--- config.mk ---
export PLATFORM = asap7
export DESIGN_NAME = decoration_sequencer
export DESIGN_NICKNAME = d
export VERILOG_FILES = /design/src/rtl/decor_pkg.sv /design/src/rtl/decor_hold_timer.sv /design/src/rtl/decoration_sequencer.sv
export SDC_FILE = /design/constraint.sdc
export NUM_CORES = 1
export LEC_CHECK = 0
export ABC_CLOCK_PERIOD_IN_PS = 380
export BUFFER_PORTS_ARGS = -buffer_cell BUFx4_ASAP7_75t_R
export CORE_MARGIN = 2
export CORE_UTILIZATION = 45
export CORNER = TC
export DETAILED_ROUTE_END_ITERATION = 10
export GPL_ROUTABILITY_DRIVEN = 0
export PLACE_DENSITY = 0.7
export RECOVER_POWER = 50
export SETUP_SLACK_MARGIN = 50.0
export SLEW_MARGIN = 20
export SYNTH_ARGS = -nofsm -noshare
export SYNTH_HDL_FRONTEND = slang
export SYNTH_SLANG_ARGS = --single-unit
--- constraint.sdc ---
# times in ps, capacitances in fF
create_clock -name i_clk -period 380 [get_ports i_clk]
set_input_delay 38 -clock i_clk [delete_from_list [all_inputs] [get_ports i_clk]]
set_output_delay 38 -clock i_clk [all_outputs]
set_load 1 [all_outputs]
--- src/rtl/decor_pkg.sv ---
// Shared types and constants for the decoration sequencer.
// Opcode layout: op[3:2] is the class, op[1:0] is the code.
package decor_pkg;

  typedef enum logic [1:0] {
    ST_IDLE  = 2'd0,
    ST_FETCH = 2'd1,
    ST_REQ   = 2'd2,
    ST_HOLD  = 2'd3
  } state_t;

  localparam logic [1:0] CLS_SYS   = 2'b00;
  localparam logic [1:0] CLS_COLOR = 2'b01;
  localparam logic [1:0] CLS_SOUND = 2'b10;
  localparam logic [1:0] CLS_MOVE  = 2'b11;

  localparam logic [1:0] SYS_RESET_CODE = 2'b01;
  localparam logic [1:0] INVALID_CODE   = 2'b11;

  localparam logic [3:0] ON        = 4'b0000;
  localparam logic [3:0] RESET     = 4'b0001;
  localparam logic [3:0] GREEN     = 4'b0100;
  localparam logic [3:0] PURPLE    = 4'b0101;
  localparam logic [3:0] ORANGE    = 4'b0110;
  localparam logic [3:0] SCREAMING = 4'b1000;
  localparam logic [3:0] CACKLING  = 4'b1001;
  localparam logic [3:0] BOO       = 4'b1010;
  localparam logic [3:0] WAVEHANDS = 4'b1100;
  localparam logic [3:0] MOVEJAW   = 4'b1101;
  localparam logic [3:0] FOG       = 4'b1110;

  // Actuator class to request line: colour=bit0, sound=bit1, movement=bit2.
  function automatic logic [2:0] cls_onehot(input logic [1:0] cls);
    case (cls)
      CLS_COLOR: cls_onehot = 3'b001;
      CLS_SOUND: cls_onehot = 3'b010;
      CLS_MOVE:  cls_onehot = 3'b100;
      default:   cls_onehot = 3'b000;
    endcase
  endfunction

endpackage

--- src/rtl/decor_hold_timer.sv ---
// Loadable down-counter with a done flag (count == 0).
// Used for the effect hold time and, with DECOR_WATCHDOG_EN, the ack watchdog.
module decor_hold_timer
  import decor_pkg::*;
#(
  parameter int W = 4
) (
  input  logic         i_clk,
  input  logic         i_rst_n,
  input  logic         i_clr,
  input  logic         i_load,
  input  logic [W-1:0] i_load_val,
  input  logic         i_dec,
  output logic         o_done
);

  logic [W-1:0] r_cnt;

  // Clear beats load beats decrement; the count saturates at zero.
  always_ff @(posedge i_clk or negedge i_rst_n) begin
    if (!i_rst_n)                    r_cnt <= '0;
    else if (i_clr)                  r_cnt <= '0;
    else if (i_load)                 r_cnt <= i_load_val;
    else if (i_dec && r_cnt != '0)   r_cnt <= r_cnt - 1'b1;
  end

  assign o_done = (r_cnt == '0);

endmodule

--- src/rtl/decoration_sequencer.sv ---
// Decoration sequencer: walks a four-slot opcode program and dispatches each
// actuator opcode over a one-hot req/ack handshake, then holds the effect.
// Optional macro DECOR_WATCHDOG_EN: bounds the ack wait to ACK_TIMEOUT cycles,
// flagging err and skipping the slot on expiry.
module decoration_sequencer
  import decor_pkg::*;
#(
  parameter int HOLD_CYCLES = 4,
  parameter int ACK_TIMEOUT = 16
) (
  input  logic            i_clk,
  input  logic            i_rst_n,
  input  logic [3:0][3:0] i_program,
  input  logic            i_start,
  input  logic            i_loop,
  input  logic            i_stop,
  input  logic            i_clr_err,
  input  logic [2:0]      i_act_ack,
  output logic [2:0]      o_act_req,
  output logic [1:0]      o_act_code,
  output logic [1:0]      o_slot,
  output logic            o_busy,
  output logic            o_err
);

  // Timer is sized for the larger of the two loads so the width does not
  // change between builds with and without the watchdog.
  localparam int TMR_MAX = (HOLD_CYCLES > ACK_TIMEOUT) ? HOLD_CYCLES : ACK_TIMEOUT;
  localparam int TW      = (TMR_MAX > 1) ? $clog2(TMR_MAX) : 1;
  localparam logic [TW-1:0] HOLD_LOAD = TW'(HOLD_CYCLES - 1);
`ifdef DECOR_WATCHDOG_EN
  localparam logic [TW-1:0] ACK_LOAD  = TW'(ACK_TIMEOUT - 1);
`endif

  state_t        r_state;
  logic [3:0]    r_op;
  logic [1:0]    r_slot;
  logic [2:0]    r_act_req;
  logic          r_err;

  logic [3:0]    w_op;
  logic [1:0]    w_cls;
  logic [1:0]    w_code;
  logic          w_fetch_act;
  logic          w_fetch_inv;
  logic          w_hit;
  logic          w_done;
  logic          w_timeout;
  logic          w_err_set;
  state_t        w_adv_state;
  logic [1:0]    w_adv_slot;
  logic          w_tmr_load;
  logic [TW-1:0] w_tmr_val;
  logic          w_tmr_dec;

  // The program word is only looked at during FETCH; REQ works from r_op.
  assign w_op        = i_program[r_slot];
  assign w_cls       = w_op[3:2];
  assign w_code      = w_op[1:0];
  assign w_fetch_act = (r_state == ST_FETCH) && (w_cls != CLS_SYS) && (w_code != INVALID_CODE);
  assign w_fetch_inv = (r_state == ST_FETCH) && (w_cls != CLS_SYS) && (w_code == INVALID_CODE);

  // Ack is honoured only on the bit belonging to the latched opcode's class.
  always_comb begin
    w_hit = 1'b0;
    case (r_op[3:2])
      CLS_COLOR: w_hit = i_act_ack[0];
      CLS_SOUND: w_hit = i_act_ack[1];
      CLS_MOVE:  w_hit = i_act_ack[2];
      default:   w_hit = 1'b0;
    endcase
  end

`ifdef DECOR_WATCHDOG_EN
  assign w_timeout = (r_state == ST_REQ) && !w_hit && w_done;
`else
  assign w_timeout = 1'b0;
`endif

  assign w_err_set = !i_stop && (w_fetch_inv || w_timeout);

  // Next slot/state when the current slot is finished.
  always_comb begin
    w_adv_slot  = r_slot + 2'd1;
    w_adv_state = ST_FETCH;
    if (r_slot == 2'd3) begin
      w_adv_slot  = i_loop ? 2'd0 : r_slot;
      w_adv_state = i_loop ? ST_FETCH : ST_IDLE;
    end
  end

  // Timer control: hold load on ack, count down in HOLD (and in REQ as watchdog).
  always_comb begin
    w_tmr_load = (r_state == ST_REQ) && w_hit;
    w_tmr_val  = HOLD_LOAD;
    w_tmr_dec  = (r_state == ST_HOLD);
`ifdef DECOR_WATCHDOG_EN
    if (w_fetch_act) begin
      w_tmr_load = 1'b1;
      w_tmr_val  = ACK_LOAD;
    end
    if (r_state == ST_REQ) w_tmr_dec = 1'b1;
`endif
  end

  decor_hold_timer #(.W(TW)) u_timer (
    .i_clk      (i_clk),
    .i_rst_n    (i_rst_n),
    .i_clr      (i_stop),
    .i_load     (w_tmr_load),
    .i_load_val (w_tmr_val),
    .i_dec      (w_tmr_dec),
    .o_done     (w_done)
  );

  // Sticky error: a new error wins over a same-cycle clear.
  always_ff @(posedge i_clk or negedge i_rst_n) begin
    if (!i_rst_n)       r_err <= 1'b0;
    else if (w_err_set) r_err <= 1'b1;
    else if (i_clr_err) r_err <= 1'b0;
  end

  // Sequencer FSM; stop overrides every other transition and keeps slot.
  always_ff @(posedge i_clk or negedge i_rst_n) begin
    if (!i_rst_n) begin
      r_state   <= ST_IDLE;
      r_op      <= '0;
      r_slot    <= '0;
      r_act_req <= '0;
    end else if (i_stop) begin
      r_state   <= ST_IDLE;
      r_act_req <= '0;
    end else begin
      case (r_state)
        ST_IDLE: begin
          if (i_start) begin
            r_slot  <= 2'd0;
            r_state <= ST_FETCH;
          end
        end
        ST_FETCH: begin
          r_op <= w_op;
          if (w_cls == CLS_SYS && w_code == SYS_RESET_CODE) begin
            r_act_req <= '0;
            r_slot    <= 2'd0;
            r_state   <= ST_IDLE;
          end else if (w_fetch_act) begin
            r_act_req <= cls_onehot(w_cls);
            r_state   <= ST_REQ;
          end else begin
            r_slot  <= w_adv_slot;
            r_state <= w_adv_state;
          end
        end
        ST_REQ: begin
          if (w_hit) begin
            r_act_req <= '0;
            r_state   <= ST_HOLD;
          end else if (w_timeout) begin
            r_act_req <= '0;
            r_slot    <= w_adv_slot;
            r_state   <= w_adv_state;
          end
        end
        ST_HOLD: begin
          if (w_done) begin
            r_slot  <= w_adv_slot;
            r_state <= w_adv_state;
          end
        end
        default: r_state <= ST_IDLE;
      endcase
    end
  end

  assign o_act_req  = r_act_req;
  assign o_act_code = r_op[1:0];
  assign o_slot     = r_slot;
  assign o_busy     = (r_state != ST_IDLE);
  assign o_err      = r_err;

endmodule
# After elaboration in Yosys (flattened, before gate mapping)
# Index checks and enable logic that the tools add are counted.
classes:
  bitwise_logic: 2
  addsub: 2
  reduce_logical: 21
  n_lt_le_gt_ge: 1
  n_eq_ne: 20
  muxes: 30
op_table:
  columns: ["operator", "n"]
  rows:
  - ["2-to-1 mux 2 bit", 12]
  - ["equality test 2 bit (second input constant)", 8]
  - ["2-to-1 mux 4 bit", 4]
  - ["2-to-1 mux 3 bit", 4]
  - ["!= test 3 bit (second input constant)", 3]
  - ["one-hot mux 3 bit (3 select lines)", 1]
  - ["binary-select mux 4 bit (select 2 bit)", 1]
  - ["equality test 2 x 1 -> 1 bit (second input constant)", 4]
  - ["one-hot mux 2 bit (4 select lines)", 1]
  - ["logical AND 1 bit", 7]
  - ["!= test 2 bit (second input constant)", 3]
  - ["one-hot mux 2 bit (3 select lines)", 1]
  - ["one-hot mux 3 bit (2 select lines)", 1]
  - ["AND reduction 3 bit", 2]
  - ["nonzero test 2 bit", 3]
  - ["nonzero test 3 bit", 2]
  - ["AND reduction 5 bit", 1]
  - ["logical NOT 2 bit", 2]
  - ["logical NOT 4 bit", 1]
  - ["2-to-1 mux 1 bit", 4]
  - ["!= test 4 x 3 -> 1 bit (second input constant)", 1]
  - ["nonzero test 4 bit", 1]
  - ["subtractor 4 x 1 -> 4 bit (second input constant)", 1]
  - ["less-than comparator 2 x 3 -> 1 bit (second input constant)", 1]
  - ["6 further kinds", 7]
totals:
  wordCells: 82
  out_inout_bits: 9
  regBits: 16
  input_bits: 25

# Longest topological paths before layout
# Gate-level depths: netlist of run 1.
logic_depth:
  ltp_word: 9
  mapped_depth: 8

# Modules after synthesis
# Synthesis of run 1 repeated with hierarchy kept, for this count alone.
unflattened:
  hier_cells: 158
  area_unflattened_um2: 18.735
by_module_without_submodules:
  columns: ["mod", "instances", "cells_per_inst", "seq_area_each_um2", "area_each_um2"]
  rows:
  - ["decoration_sequencer", 1, 131, 4.549, 15.076]
  - ["decor_hold_timer", 1, 27, 1.516, 3.660]

# Least setup slack after synthesis of run 1
# No wires, ideal clock.
synth_path:
  kind: "reg-to-reg"
  from: "register r_slot[1], in the netlist o_slot[1]"
  to: "register r_act_req[1], in the netlist o_act_req[1]"
  slack_ps: 77.3
  path_stages_with_launch: 9
  t_required_ps: 357.6
  arrival_ps: 280.3
  synth_period_minus_slack_ps: 302.7
  setup_time_ps: 22.4
  cell_sequence: "DFFASRHQNx1 BUFx6f BUFx12f NAND2x1 OA211x2 OR4x2 OA211x2 OR4x1 NAND2x1"
synth_via:
  elab_chain_cells: 8
synth_lines:
  columns: ["element", "line_no", "rtl"]
  rows:
  - ["start, declared", "decoration_sequencer.sv:37", "logic [1:0] r_slot;"]
  - ["start signal, assigned", "decoration_sequencer.sv:151", "r_slot <= w_adv_slot;"]
  - ["start signal, assigned", "decoration_sequencer.sv:161", "r_slot <= w_adv_slot;"]
  - ["start signal, assigned", "decoration_sequencer.sv:167", "r_slot <= w_adv_slot;"]
  - ["binary-select mux 4 bit (select 2 bit) (*)", "decoration_sequencer.sv:57", "assign w_op = i_program[r_slot];"]
  - ["2-to-1 mux 4 bit (implied by the code) (*)", "decoration_sequencer.sv:57", null]
  - ["equality test 2 bit or equality test 2 x 1 -> 1 bit (tied branches)", "decor_pkg.sv:34", "case (cls)"]
  - ["one-hot mux 3 bit (3 select lines)", "decor_pkg.sv:34", null]
  - ["2-to-1 mux 3 bit", "decoration_sequencer.sv:147", "end else if (w_fetch_act) begin"]
  - ["2-to-1 mux 3 bit", "decoration_sequencer.sv:143", "if (w_cls == CLS_SYS && w_code == SYS_RESET_CODE) begin"]
  - ["one-hot mux 3 bit (2 select lines)", "decoration_sequencer.sv:134", "case (r_state)"]
  - ["2-to-1 mux 3 bit", "decoration_sequencer.sv:130", "end else if (i_stop) begin"]
  - ["end signal, assigned", "decoration_sequencer.sv:148", "r_act_req <= cls_onehot(w_cls);"]
  - ["end, declared", "decoration_sequencer.sv:38", "logic [2:0] r_act_req;"]
# Mark *: on every way between the ends. The rest lies on a longest branch, timed or not. The select of a mux whose other input is x is not followed.
# A chain may end at the register's enable or synchronous reset.

# Final worst setup path of run 1
layout_path:
  from: "register r_slot[0], in the netlist o_slot[0]"
  to: "register r_act_req[1], in the netlist o_act_req[1]"
# Same word-level chain as after synthesis.

==> impl_metrics.tcl, run 1 <==
set metrics [dict create \
    status "completed" \
    synth_area_per_cell_um2 0.129 \
    first_pass_iters 2 \
    cp_max_fo 7 \
    antenna_left 0 \
    ys.flop_type "DFFASRHQNx1" \
    die_area_um2 106 \
    ys_types 35 \
    die_h_um 10.3 \
    ctsHtreeMaxLevel 1 \
    min_period_over_period_pct 83.1 \
    path_cells "INVx3 -> OA211x2 -> OR4x2 -> OA211x2 -> OR4x1 -> NAND2x1" \
    cp-start-kind "flip-flop" \
    synthTopCellsByCount "INVx1, DFFASRHQNx1, NAND2x1, AO21x1, AND2x2" \
    grt_overflow 0 \
    cts_tree "built" \
    ir_worst_vdd_v 0.00313 \
    die_w_um 10.3 \
    wire_per_inst_um 1.63 \
    rsz0062_at_grt "false" \
    synth_top_area_share_pct 33.8 \
    synth-seq-cells 16 \
    min_from "i_stop" \
    synth_xor_area_share_pct 1.79 \
    cts_made_buffers 3 \
    synth_cells 139 \
    fmax_mhz 3170 \
    skew_ps 3.66 \
    yosysTopAreaCell "DFFASRHQNx1" \
    synth_compound_area_share_pct 27.5 \
    clk_latency_ps 45 \
    nFillCells 223 \
    finalSetupViolCount 0 \
    synth_comb_area_leader "compound AO/OA/AOI/OAI gates" \
    root_buffer "BUFx2" \
    setup.reg_to_reg.worst_slack_ps 64 \
    synthToLayoutAreaGrowth_pct 29.3 \
    drv_slew 0 \
    fin_crit_ps 316 \
    cp.arrival_ps 347 \
    clk_pin_slew_ps 30 \
    synth_simple_gate_area_share_pct 26.0 \
    leakagePower_nw 17.5 \
    dp_worst_setup_slack_ps 52.6 \
    synthesis.area_um2 17.9 \
    synth_area_leaders "DFFASRHQNx1, NAND2x1, AO21x1" \
    grt_max_degree 17 \
    critical_path_required_ps 411 \
    core.rowCount 22 \
    routed_wirelength_um 379 \
    pin_count 34 \
    num_vias 1357 \
    timing.rr.start "o_slot[0]" \
    grt_pass1_vias 1287 \
    postLayoutSetupSlackWorst_ps 64.3 \
    port_buffers 33 \
    min_to "u_timer.r_cnt[0]" \
    fin_setup_tns_ps 0 \
    drc 0 \
    synthAdderAreaFrac_pct 0 \
    crit_slowest_cell "DFFASRHQNx1" \
    crit_type "reg -> reg" \
    async_flop_share_pct 100 \
    end_kind "flip-flop" \
    maxSlewHeadroom_pct 66.2 \
    power_density_mw_per_mm2 12900 \
    worst_r2r_endpoint "o_act_req[1]" \
    drive_above_1_share_pct 44.4 \
    vias_per_cell 5.82 \
    worst_hold_slack_ps 10.5 \
    path_delay_family "simple AND/OR/NAND/NOR gates" \
    grt_pass1_wl_um 623 \
    cp_slowest_stage_delay_ps 89 \
    cpMostUsedCell "OA211x2" \
    grt_util_all_layers_pct 4.38 \
    synth.most_common_cell "INVx1" \
    nNetsFinal 215 \
    cp.buffers_inverters 1 \
    r2r_cells 6 \
    drv_cap 0 \
    post-route-util_pct 62.9 \
    antennaDiodeCount 0 \
    drt_iter0_drc 19 \
    start_util_pct 48.7 \
    design.core.area_um2 36.9 \
    hold_path.class "in -> reg" \
    hold_viol 0 \
    yosys_warnings 1 \
    holdPathStages 2 \
    clockBufferDepth 2 \
    place_hpwl_um 320 \
    cts.sinks 16 \
    worstMarginPinSlew_ps 108 \
    seq_area_frac_synth_pct 33.8 \
]
==> power by group <==
group          switching [mW]  internal (mW)  total [mW]
Combinational          0.0880         0.0993       0.187
Clock                  0.0165         0.0169      0.0334
Sequential             0.0156         0.0623      0.0779
==> flip-flops by register name, indices dropped and copies added (netlist names) <==
register / flops
r_op: 4
u_timer.r_cnt: 4
o_act_req: 3
o_slot: 2
r_state: 2
o_err: 1
==> cell families after synthesis <==
group / after synthesis
xor+xnor: 2
simple gates: 50
flops: 16
other cells: 1
compound gates: 41
buf+inv: 29
==> cell type report <==
type / instances / area [µm²] / share of cell area (%)
multi-input combinational: 93 / 9.91 / 42.7
sequential: 16 / 6.07 / 26.1
timing repair buffer: 40 / 3.94 / 17.0
tap: 44 / 1.28 / 5.53
inverter: 20 / 0.919 / 3.96
tie: 16 / 0.700 / 3.02
clock buffer: 4 / 0.394 / 1.70
==> placed cells by master, fill, tap and decap left out <==
cell type / count
INVx2: 1
AO211x2: 4
OA21x2: 7
OR2x2: 2
AND5x1: 1
AO32x1: 2
BUFx4: 32
OR3x1: 5
OR5x2: 1
AO21x1: 11
XNOR2x2: 1
AND4x1: 3
OAI21x1: 3
NOR2x1: 8
OR2x4: 1
NAND2x1: 13
OA211x2: 8
NOR3x1: 1
AO22x1: 1
BUFx2: 5
XOR2x2: 1
INVx1: 18
DFFASRHQNx1: 16
INVx3: 1
BUFx8: 1
AND3x1: 3
TIEHIx1: 16
AO31x2: 1
AO21x2: 2
OR4x2: 1
AND2x2: 9
OR5x1: 1
OR4x1: 1
AOI21x1: 2
BUFx3: 6
==> stage by stage <==
| stage | power [mW] | cell area [µm²] | cells |
|---|---|---|---|
| global route | 0.312 | 23.2 | 233 |
| detailed placement | 0.262 | 22.4 | 224 |
| global placement | 0.260 | 22.4 | 224 |
| finish | 0.299 | 23.2 | 233 |
| CTS | 0.295 | 22.9 | 229 |
| floorplan | 0.234 | 18.6 | 154 |
==> metal layers <==
metal / share of wire [%] / wire length [µm] / vias up / track usage (%)
M5: 3.4 / 13 / 0 / 1.72
M4: 14 / 53 / 14 / 3.12
M1: - / - / 557 / -
M2: 37 / 139 / 717 / 8.64
M3: 46 / 173 / 69 / 8.03
M6: 0 / 0 / 0 / 0
M7: 0 / 0 / - / 0
==> how the worst max path moves through the flow <==
| stage | from | end | cells past startpoint |
|---|---|---|---|
| after floorplan | o_slot[1] | o_act_req[1] | 8 |
| after global placement | o_slot[0] | o_act_req[1] | 6 |
| after detailed placement | o_slot[0] | o_act_req[1] | 6 |
| after CTS | o_slot[0] | o_act_req[1] | 6 |
| after global routing | o_slot[0] | o_act_req[1] | 6 |
| final | o_slot[0] | o_act_req[1] | 6 |
==> repair_timing <==
| action | 4_1_cts | 5_1_grt |
|---|---|---|
| gates resized for setup | 0 | 0 |
| hold buffers | 1 | 0 |
| endpoints found under the hold margin | 16 | 0 |
| setup endpoints to repair | 0 | 1 |
| setup buffers | 0 | 4 |
No activity file was read; power rests on OpenSTA's default activity.
==> run 2: changes to the inputs <==
Settings changed: ABC_CLOCK_PERIOD_IN_PS 380 to 310.
Clock period 380 ps to 310 ps, I/O delays scaled along.
==> run 2 against run 1 <==
Effect of this change:
- global-route usage grew 0.18 points
- setup slack lost 52 ps
- combinational power grew 38%
- clock-buffer cell count shrank 1
- critical path depth grew 1
- non-clock buffer count grew 8
- clock skew shrank 0.29 ps
- cell count grew 3.0%
- first-iteration DRC count shrank 63%
- die area is the same
- flip-flop and latch count is the same
- maximum frequency grew 6.0%
- critical endpoint unchanged
- largest power group unchanged
- highest routed layer unchanged
==> impl_metrics.tcl, run 2 (synthesis results as in run 1) <==
set metrics [dict create \
    layout.cells.non_filler 240 \
    design.core.area_um2 36.9 \
    post-route-util_pct 65.0 \
    place_inst 226 \
    setup.reg_to_reg.worst_slack_ps 12 \
    rsz0062_at_grt "true" \
    mostFrequentLayoutCells "BUFx4, INVx1, DFFASRHQNx1, TIEHIx1, NAND2x1" \
    timing.rr.start "o_slot[1]" \
    worstMarginPinSlew_ps 76.8 \
    cp_max_fo 7 \
    routed_wirelength_um 397 \
    drv_cap 0 \
    cp.arrival_ps 324 \
    power_density_mw_per_mm2 15900 \
    die_area_um2 106 \
    maxSlewHeadroom_pct 76.0 \
    wire_per_inst_um 1.65 \
    fin_crit_ps 298 \
    vias_per_cell 5.84 \
    start_util_pct 48.7 \
    drv_slew 0 \
    synthToLayoutAreaGrowth_pct 33.5 \
    skew_ps 3.36 \
    crit_type "reg -> reg" \
    port_buffers 33 \
    place_hpwl_um 326 \
    fmax_mhz 3360 \
    busiest_layer "M2" \
    grt_util_all_layers_pct 4.56 \
    crit_slowest_cell "DFFASRHQNx1" \
    ir_worst_vdd_v 0.00422 \
    core.rowCount 22 \
    die_h_um 10.3 \
    hold_viol 0 \
    clockBufferDepth 2 \
    first_pass_iters 2 \
    grt_overflow 0 \
    leakagePower_nw 18.7 \
    antenna_left 0 \
    layout_commonest_cell "BUFx4" \
    nNetsFinal 223 \
    grt_pass1_vias 1346 \
    status "completed" \
    drc 0 \
    min_period_over_period_pct 96.0 \
    clk_pin_slew_ps 28 \
    drive_above_1_share_pct 47.4 \
    hold_path.class "in -> async" \
    grtUsagem2_pct 9.12 \
    cp-start-kind "flip-flop" \
    nFillCells 213 \
    clk_latency_ps 43 \
    setup.worst_path.end "o_act_req[1]" \
    cts.sinks 16 \
    regArea_um2 6.07 \
    grt_util_m4_pct 2.53 \
    pin_count 34 \
    critPathLaunch "o_slot[1]" \
    cts_tree "built" \
    die_w_um 10.3 \
    cts_made_buffers 3 \
    cp_slowest_stage_delay_ps 67 \
    critical_path_required_ps 337 \
    num_vias 1401 \
    multi_input_area_um2 10.0 \
    end_kind "flip-flop" \
    worst_r2r_endpoint "o_act_req[1]" \
    grt_pass1_wl_um 649 \
    path_cells "BUFx6f -> NAND2x1 -> OA211x2 -> OR4x2 -> OA211x2 -> OR4x1 -> NAND2x1" \
    m3_usage_pct 8.90 \
    r2r_cells 7 \
    antennaDiodeCount 0 \
    root_buffer "BUFx2" \
    ctsHtreeMaxLevel 1 \
    grt_max_degree 17 \
    drt_iter0_drc 7 \
    finalSetupViolCount 0 \
]
run 2: where the power goes:
group          internal (mW)  switching (mW)
Clock                 0.0101          0.0187
Sequential            0.0764          0.0177
Combinational          0.141           0.117
Total                  0.228           0.154
run 2: timing repair:
item	CTS	global route
gates cloned	1	0
endpoints found under the setup margin	6	7
pin swaps	8	1
gates resized for setup	1	0
endpoints found under the hold margin	16	0
hold buffers	1	0
setup buffers	7	2
run 2: area by class of cell:
type | count | area share [%]
repair buffers | 48 | 19.8
well taps | 44 | 5.35
tie cells | 16 | 2.92
inverters | 20 | 3.83
flip-flops and latches | 16 | 25.3
multi-input cells | 93 | 41.9
clock buffers | 3 | 0.912
run 2: worst min-delay path by stage:
stage | from | end | slack (ps) | cells after the start
6_report | i_rst_n | r_op[2] | 5 | 2
5_1_grt | i_stop | u_timer.r_cnt[0] | 6 | 2
4_1_cts | i_rst_n | r_op[3] | 2 | 2
3_5_place_dp | i_rst_n | r_op[3] | 40 | 1
3_3_place_gp | i_rst_n | r_op[3] | 39 | 1
2_1_floorplan | i_rst_n | o_act_req[0] | 10 | 0
run 2: metal layers:
metal / vias to the layer above / routed length, µm
M7: - / 0
M6: 0 / 0
M5: 0 / 11
M4: 11 / 42
M3: 68 / 189
M2: 750 / 153
M1: 572 / -
run 2: critical path: cells and delay by family, from the launching register on:
family,cells,cell delay [ps]
DFF,1,67
buffers and inverters,1,26
and+or+nand+nor,4,109
AOI/OAI and AO/OA,2,77
run 2: metrics by stage:
step | total power [mW] | setup WS (ps) | area, µm² | hold WS, ps | TNS [ps]
final | 0.381 | 12.3 | 24.0 | 4.82 | 0
after detailed placement | 0.329 | -2.96 | 22.7 | 39.6 | -2.96
after CTS | 0.377 | 14.1 | 23.8 | 1.86 | 0
after global placement | 0.326 | 1.33 | 22.7 | 39.0 | 0
after floorplan | 0.289 | 10.8 | 18.7 | 9.84 | 0
after global routing | 0.397 | 6.85 | 24.0 | 5.71 | 0
==> run 3: changes to the inputs <==
Settings changed: CORE_UTILIZATION 45 to 52, PLACE_DENSITY 0.7 to 0.79.
==> run 3 against run 2 <==
Effect of this change:
- setup slack better by 2.0 ps
- worst hold slack got worse by 0.68 ps
- total power grew 1.6%
- maximum frequency grew 0.68%
- via count up 4.4%
- flip-flop and latch count is the same
- largest cell class unchanged
- critical endpoint unchanged
- cell count fell by 1.3%
- critical path depth grew 1
- die area decreased by 8.4%
==> impl_metrics.tcl, run 3 (synthesis results as in run 1) <==
set metrics [dict create \
    status "completed" \
    power.share.clock_pct 7.4 \
    cp-start-kind "flip-flop" \
    mostFrequentLayoutCells "BUFx4, INVx1, DFFASRHQNx1, TIEHIx1, NAND2x1" \
    vias_per_cell 6.17 \
    design.core.area_um2 32.8 \
    clockBufferDepth 2 \
    grt_max_degree 17 \
    cts.sinks 16 \
    worst_r2r_endpoint "o_act_req[1]" \
    grt_overflow 0 \
    drt_iter0_drc 18 \
    setup.worst_path.end "o_act_req[1]" \
    skew_ps 3.66 \
    hold_viol 0 \
    drv_slew 0 \
    end_kind "flip-flop" \
    leakagePower_nw 19.3 \
    postLayoutSetupSlackWorst_ps 14.3 \
    place_hpwl_um 317 \
    drc 0 \
    cp_max_fo 5 \
    clk_latency_ps 43 \
    clk_pin_slew_ps 28 \
    antenna_left 0 \
    layout_commonest_cell "BUFx4" \
    worstMarginPinSlew_ps 94.6 \
    hold_path.class "in -> async" \
    power_frac_comb_pct 68.2 \
    p_sw_uw 155 \
    cts_made_buffers 3 \
    nFillCells 173 \
    synthToLayoutAreaGrowth_pct 34.7 \
    ir_worst_vdd_v 0.00815 \
    regArea_um2 6.07 \
    pin_count 34 \
    critPathLaunch "o_slot[1]" \
    dp_worst_setup_slack_ps -4.78 \
    power_density_mw_per_mm2 16000 \
    r2r_cells 8 \
    multi_input_area_um2 10.2 \
    num_vias 1462 \
    grt_util_all_layers_pct 5.02 \
    timing.rr.start "o_slot[1]" \
    die_w_um 9.87 \
    setup.reg_to_reg.worst_slack_ps 14 \
    grt_pass1_wl_um 652 \
    min_period_over_period_pct 95.4 \
    core.rowCount 21 \
    fmax_mhz 3380 \
    rsz0062_at_grt "true" \
    cp.arrival_ps 323 \
    ctsHtreeMaxLevel 1 \
    fin_crit_ps 296 \
    wire_per_inst_um 1.67 \
    drive_above_1_share_pct 47.2 \
    p_int_uw 232 \
    swShare_pct 40.0 \
    port_buffers 33 \
    start_util_pct 54.8 \
    drv_cap 0 \
    crit_type "reg -> reg" \
    die_h_um 9.87 \
    finalSetupViolCount 0 \
    first_pass_iters 2 \
    critical_path_required_ps 337 \
    die_area_um2 97.5 \
    cts_tree "built" \
    grt_pass1_vias 1373 \
    root_buffer "BUFx2" \
    routed_wirelength_um 395 \
    seqPwrFrac_pct 24.4 \
    maxSlewHeadroom_pct 70.4 \
    antennaDiodeCount 0 \
    nNetsFinal 222 \
    fin_setup_tns_ps 0 \
]
-- run 3: cell types whose count changed in the layout (fill, tap and decap cells not counted), sizes merged --
cell	delta
BUF	-1
-- run 3: worst min-delay path by stage --
stage / depth (start not counted) / start / endpoint
2_1_floorplan: 0 / i_rst_n / o_act_req[0]
3_3_place_gp: 1 / i_rst_n / r_op[3]
3_5_place_dp: 1 / i_rst_n / r_op[2]
4_1_cts: 2 / i_rst_n / r_op[3]
5_1_grt: 2 / i_stop / u_timer.r_cnt[0]
6_report: 2 / i_rst_n / r_op[3]
-- run 3: final cells by class --
class                   instances  area share (%)
clock buffers                   3           0.905
inverters                      20            3.80
multi-input cells              93            42.3
flip-flops and latches         16            25.1
well taps                      42            5.07
tie cells                      16            2.90
repair buffers                 47            20.0
-- run 3: power by group through the flow --
stage	logic [mW]	clock network, mW	registers [mW]
floorplan	0.200	0	0.0888
global placement	0.229	0	0.0961
detailed placement	0.231	0	0.0967
CTS	0.264	0.0288	0.0945
global route	0.277	0.0314	0.0958
finish	0.264	0.0287	0.0944
-- run 3: metrics by stage --
step	hold WS [ps]	power [mW]	cell area, µm²	std cells	util [%]
2_1_floorplan	9.84	0.289	18.7	154	-
3_3_place_gp	38.9	0.325	22.7	224	69.2
3_5_place_dp	39.4	0.328	22.7	224	69.2
4_1_cts	2.49	0.388	24.2	237	73.9
5_1_grt	3.97	0.404	24.2	237	73.8
6_report	4.15	0.387	24.2	237	73.8
-- run 3: repair_timing --
action | 4_1_cts | 5_1_grt
hold buffers | 1 | 0
gates resized for setup | 6 | 0
pin swaps | 5 | 4
setup buffers | 8 | 0
endpoints found under the setup margin | 7 | 7
cloned | 1 | 0
hold endpoints to repair | 16 | 0
-- run 3: layer usage --
metal / routed length [µm] / GRT usage [%] / up-vias
M1: - / - / 570
M6: 0 / 0 / 0
M4: 53 / 3.20 / 13
M2: 140 / 9.56 / 792
M5: 12 / 1.75 / 0
M7: 0 / 0 / -
M3: 189 / 10.1 / 87
-- run 3: critical path, cell delays in order (launching register included) --
cell,delay [ps]
DFFASRHQNx1,69
BUFx6f,28
BUFx12f,20
AND2x4,19
AO211x2,26
AO22x2,34
OA211x2,35
OR4x1,36
NAND2x1,12
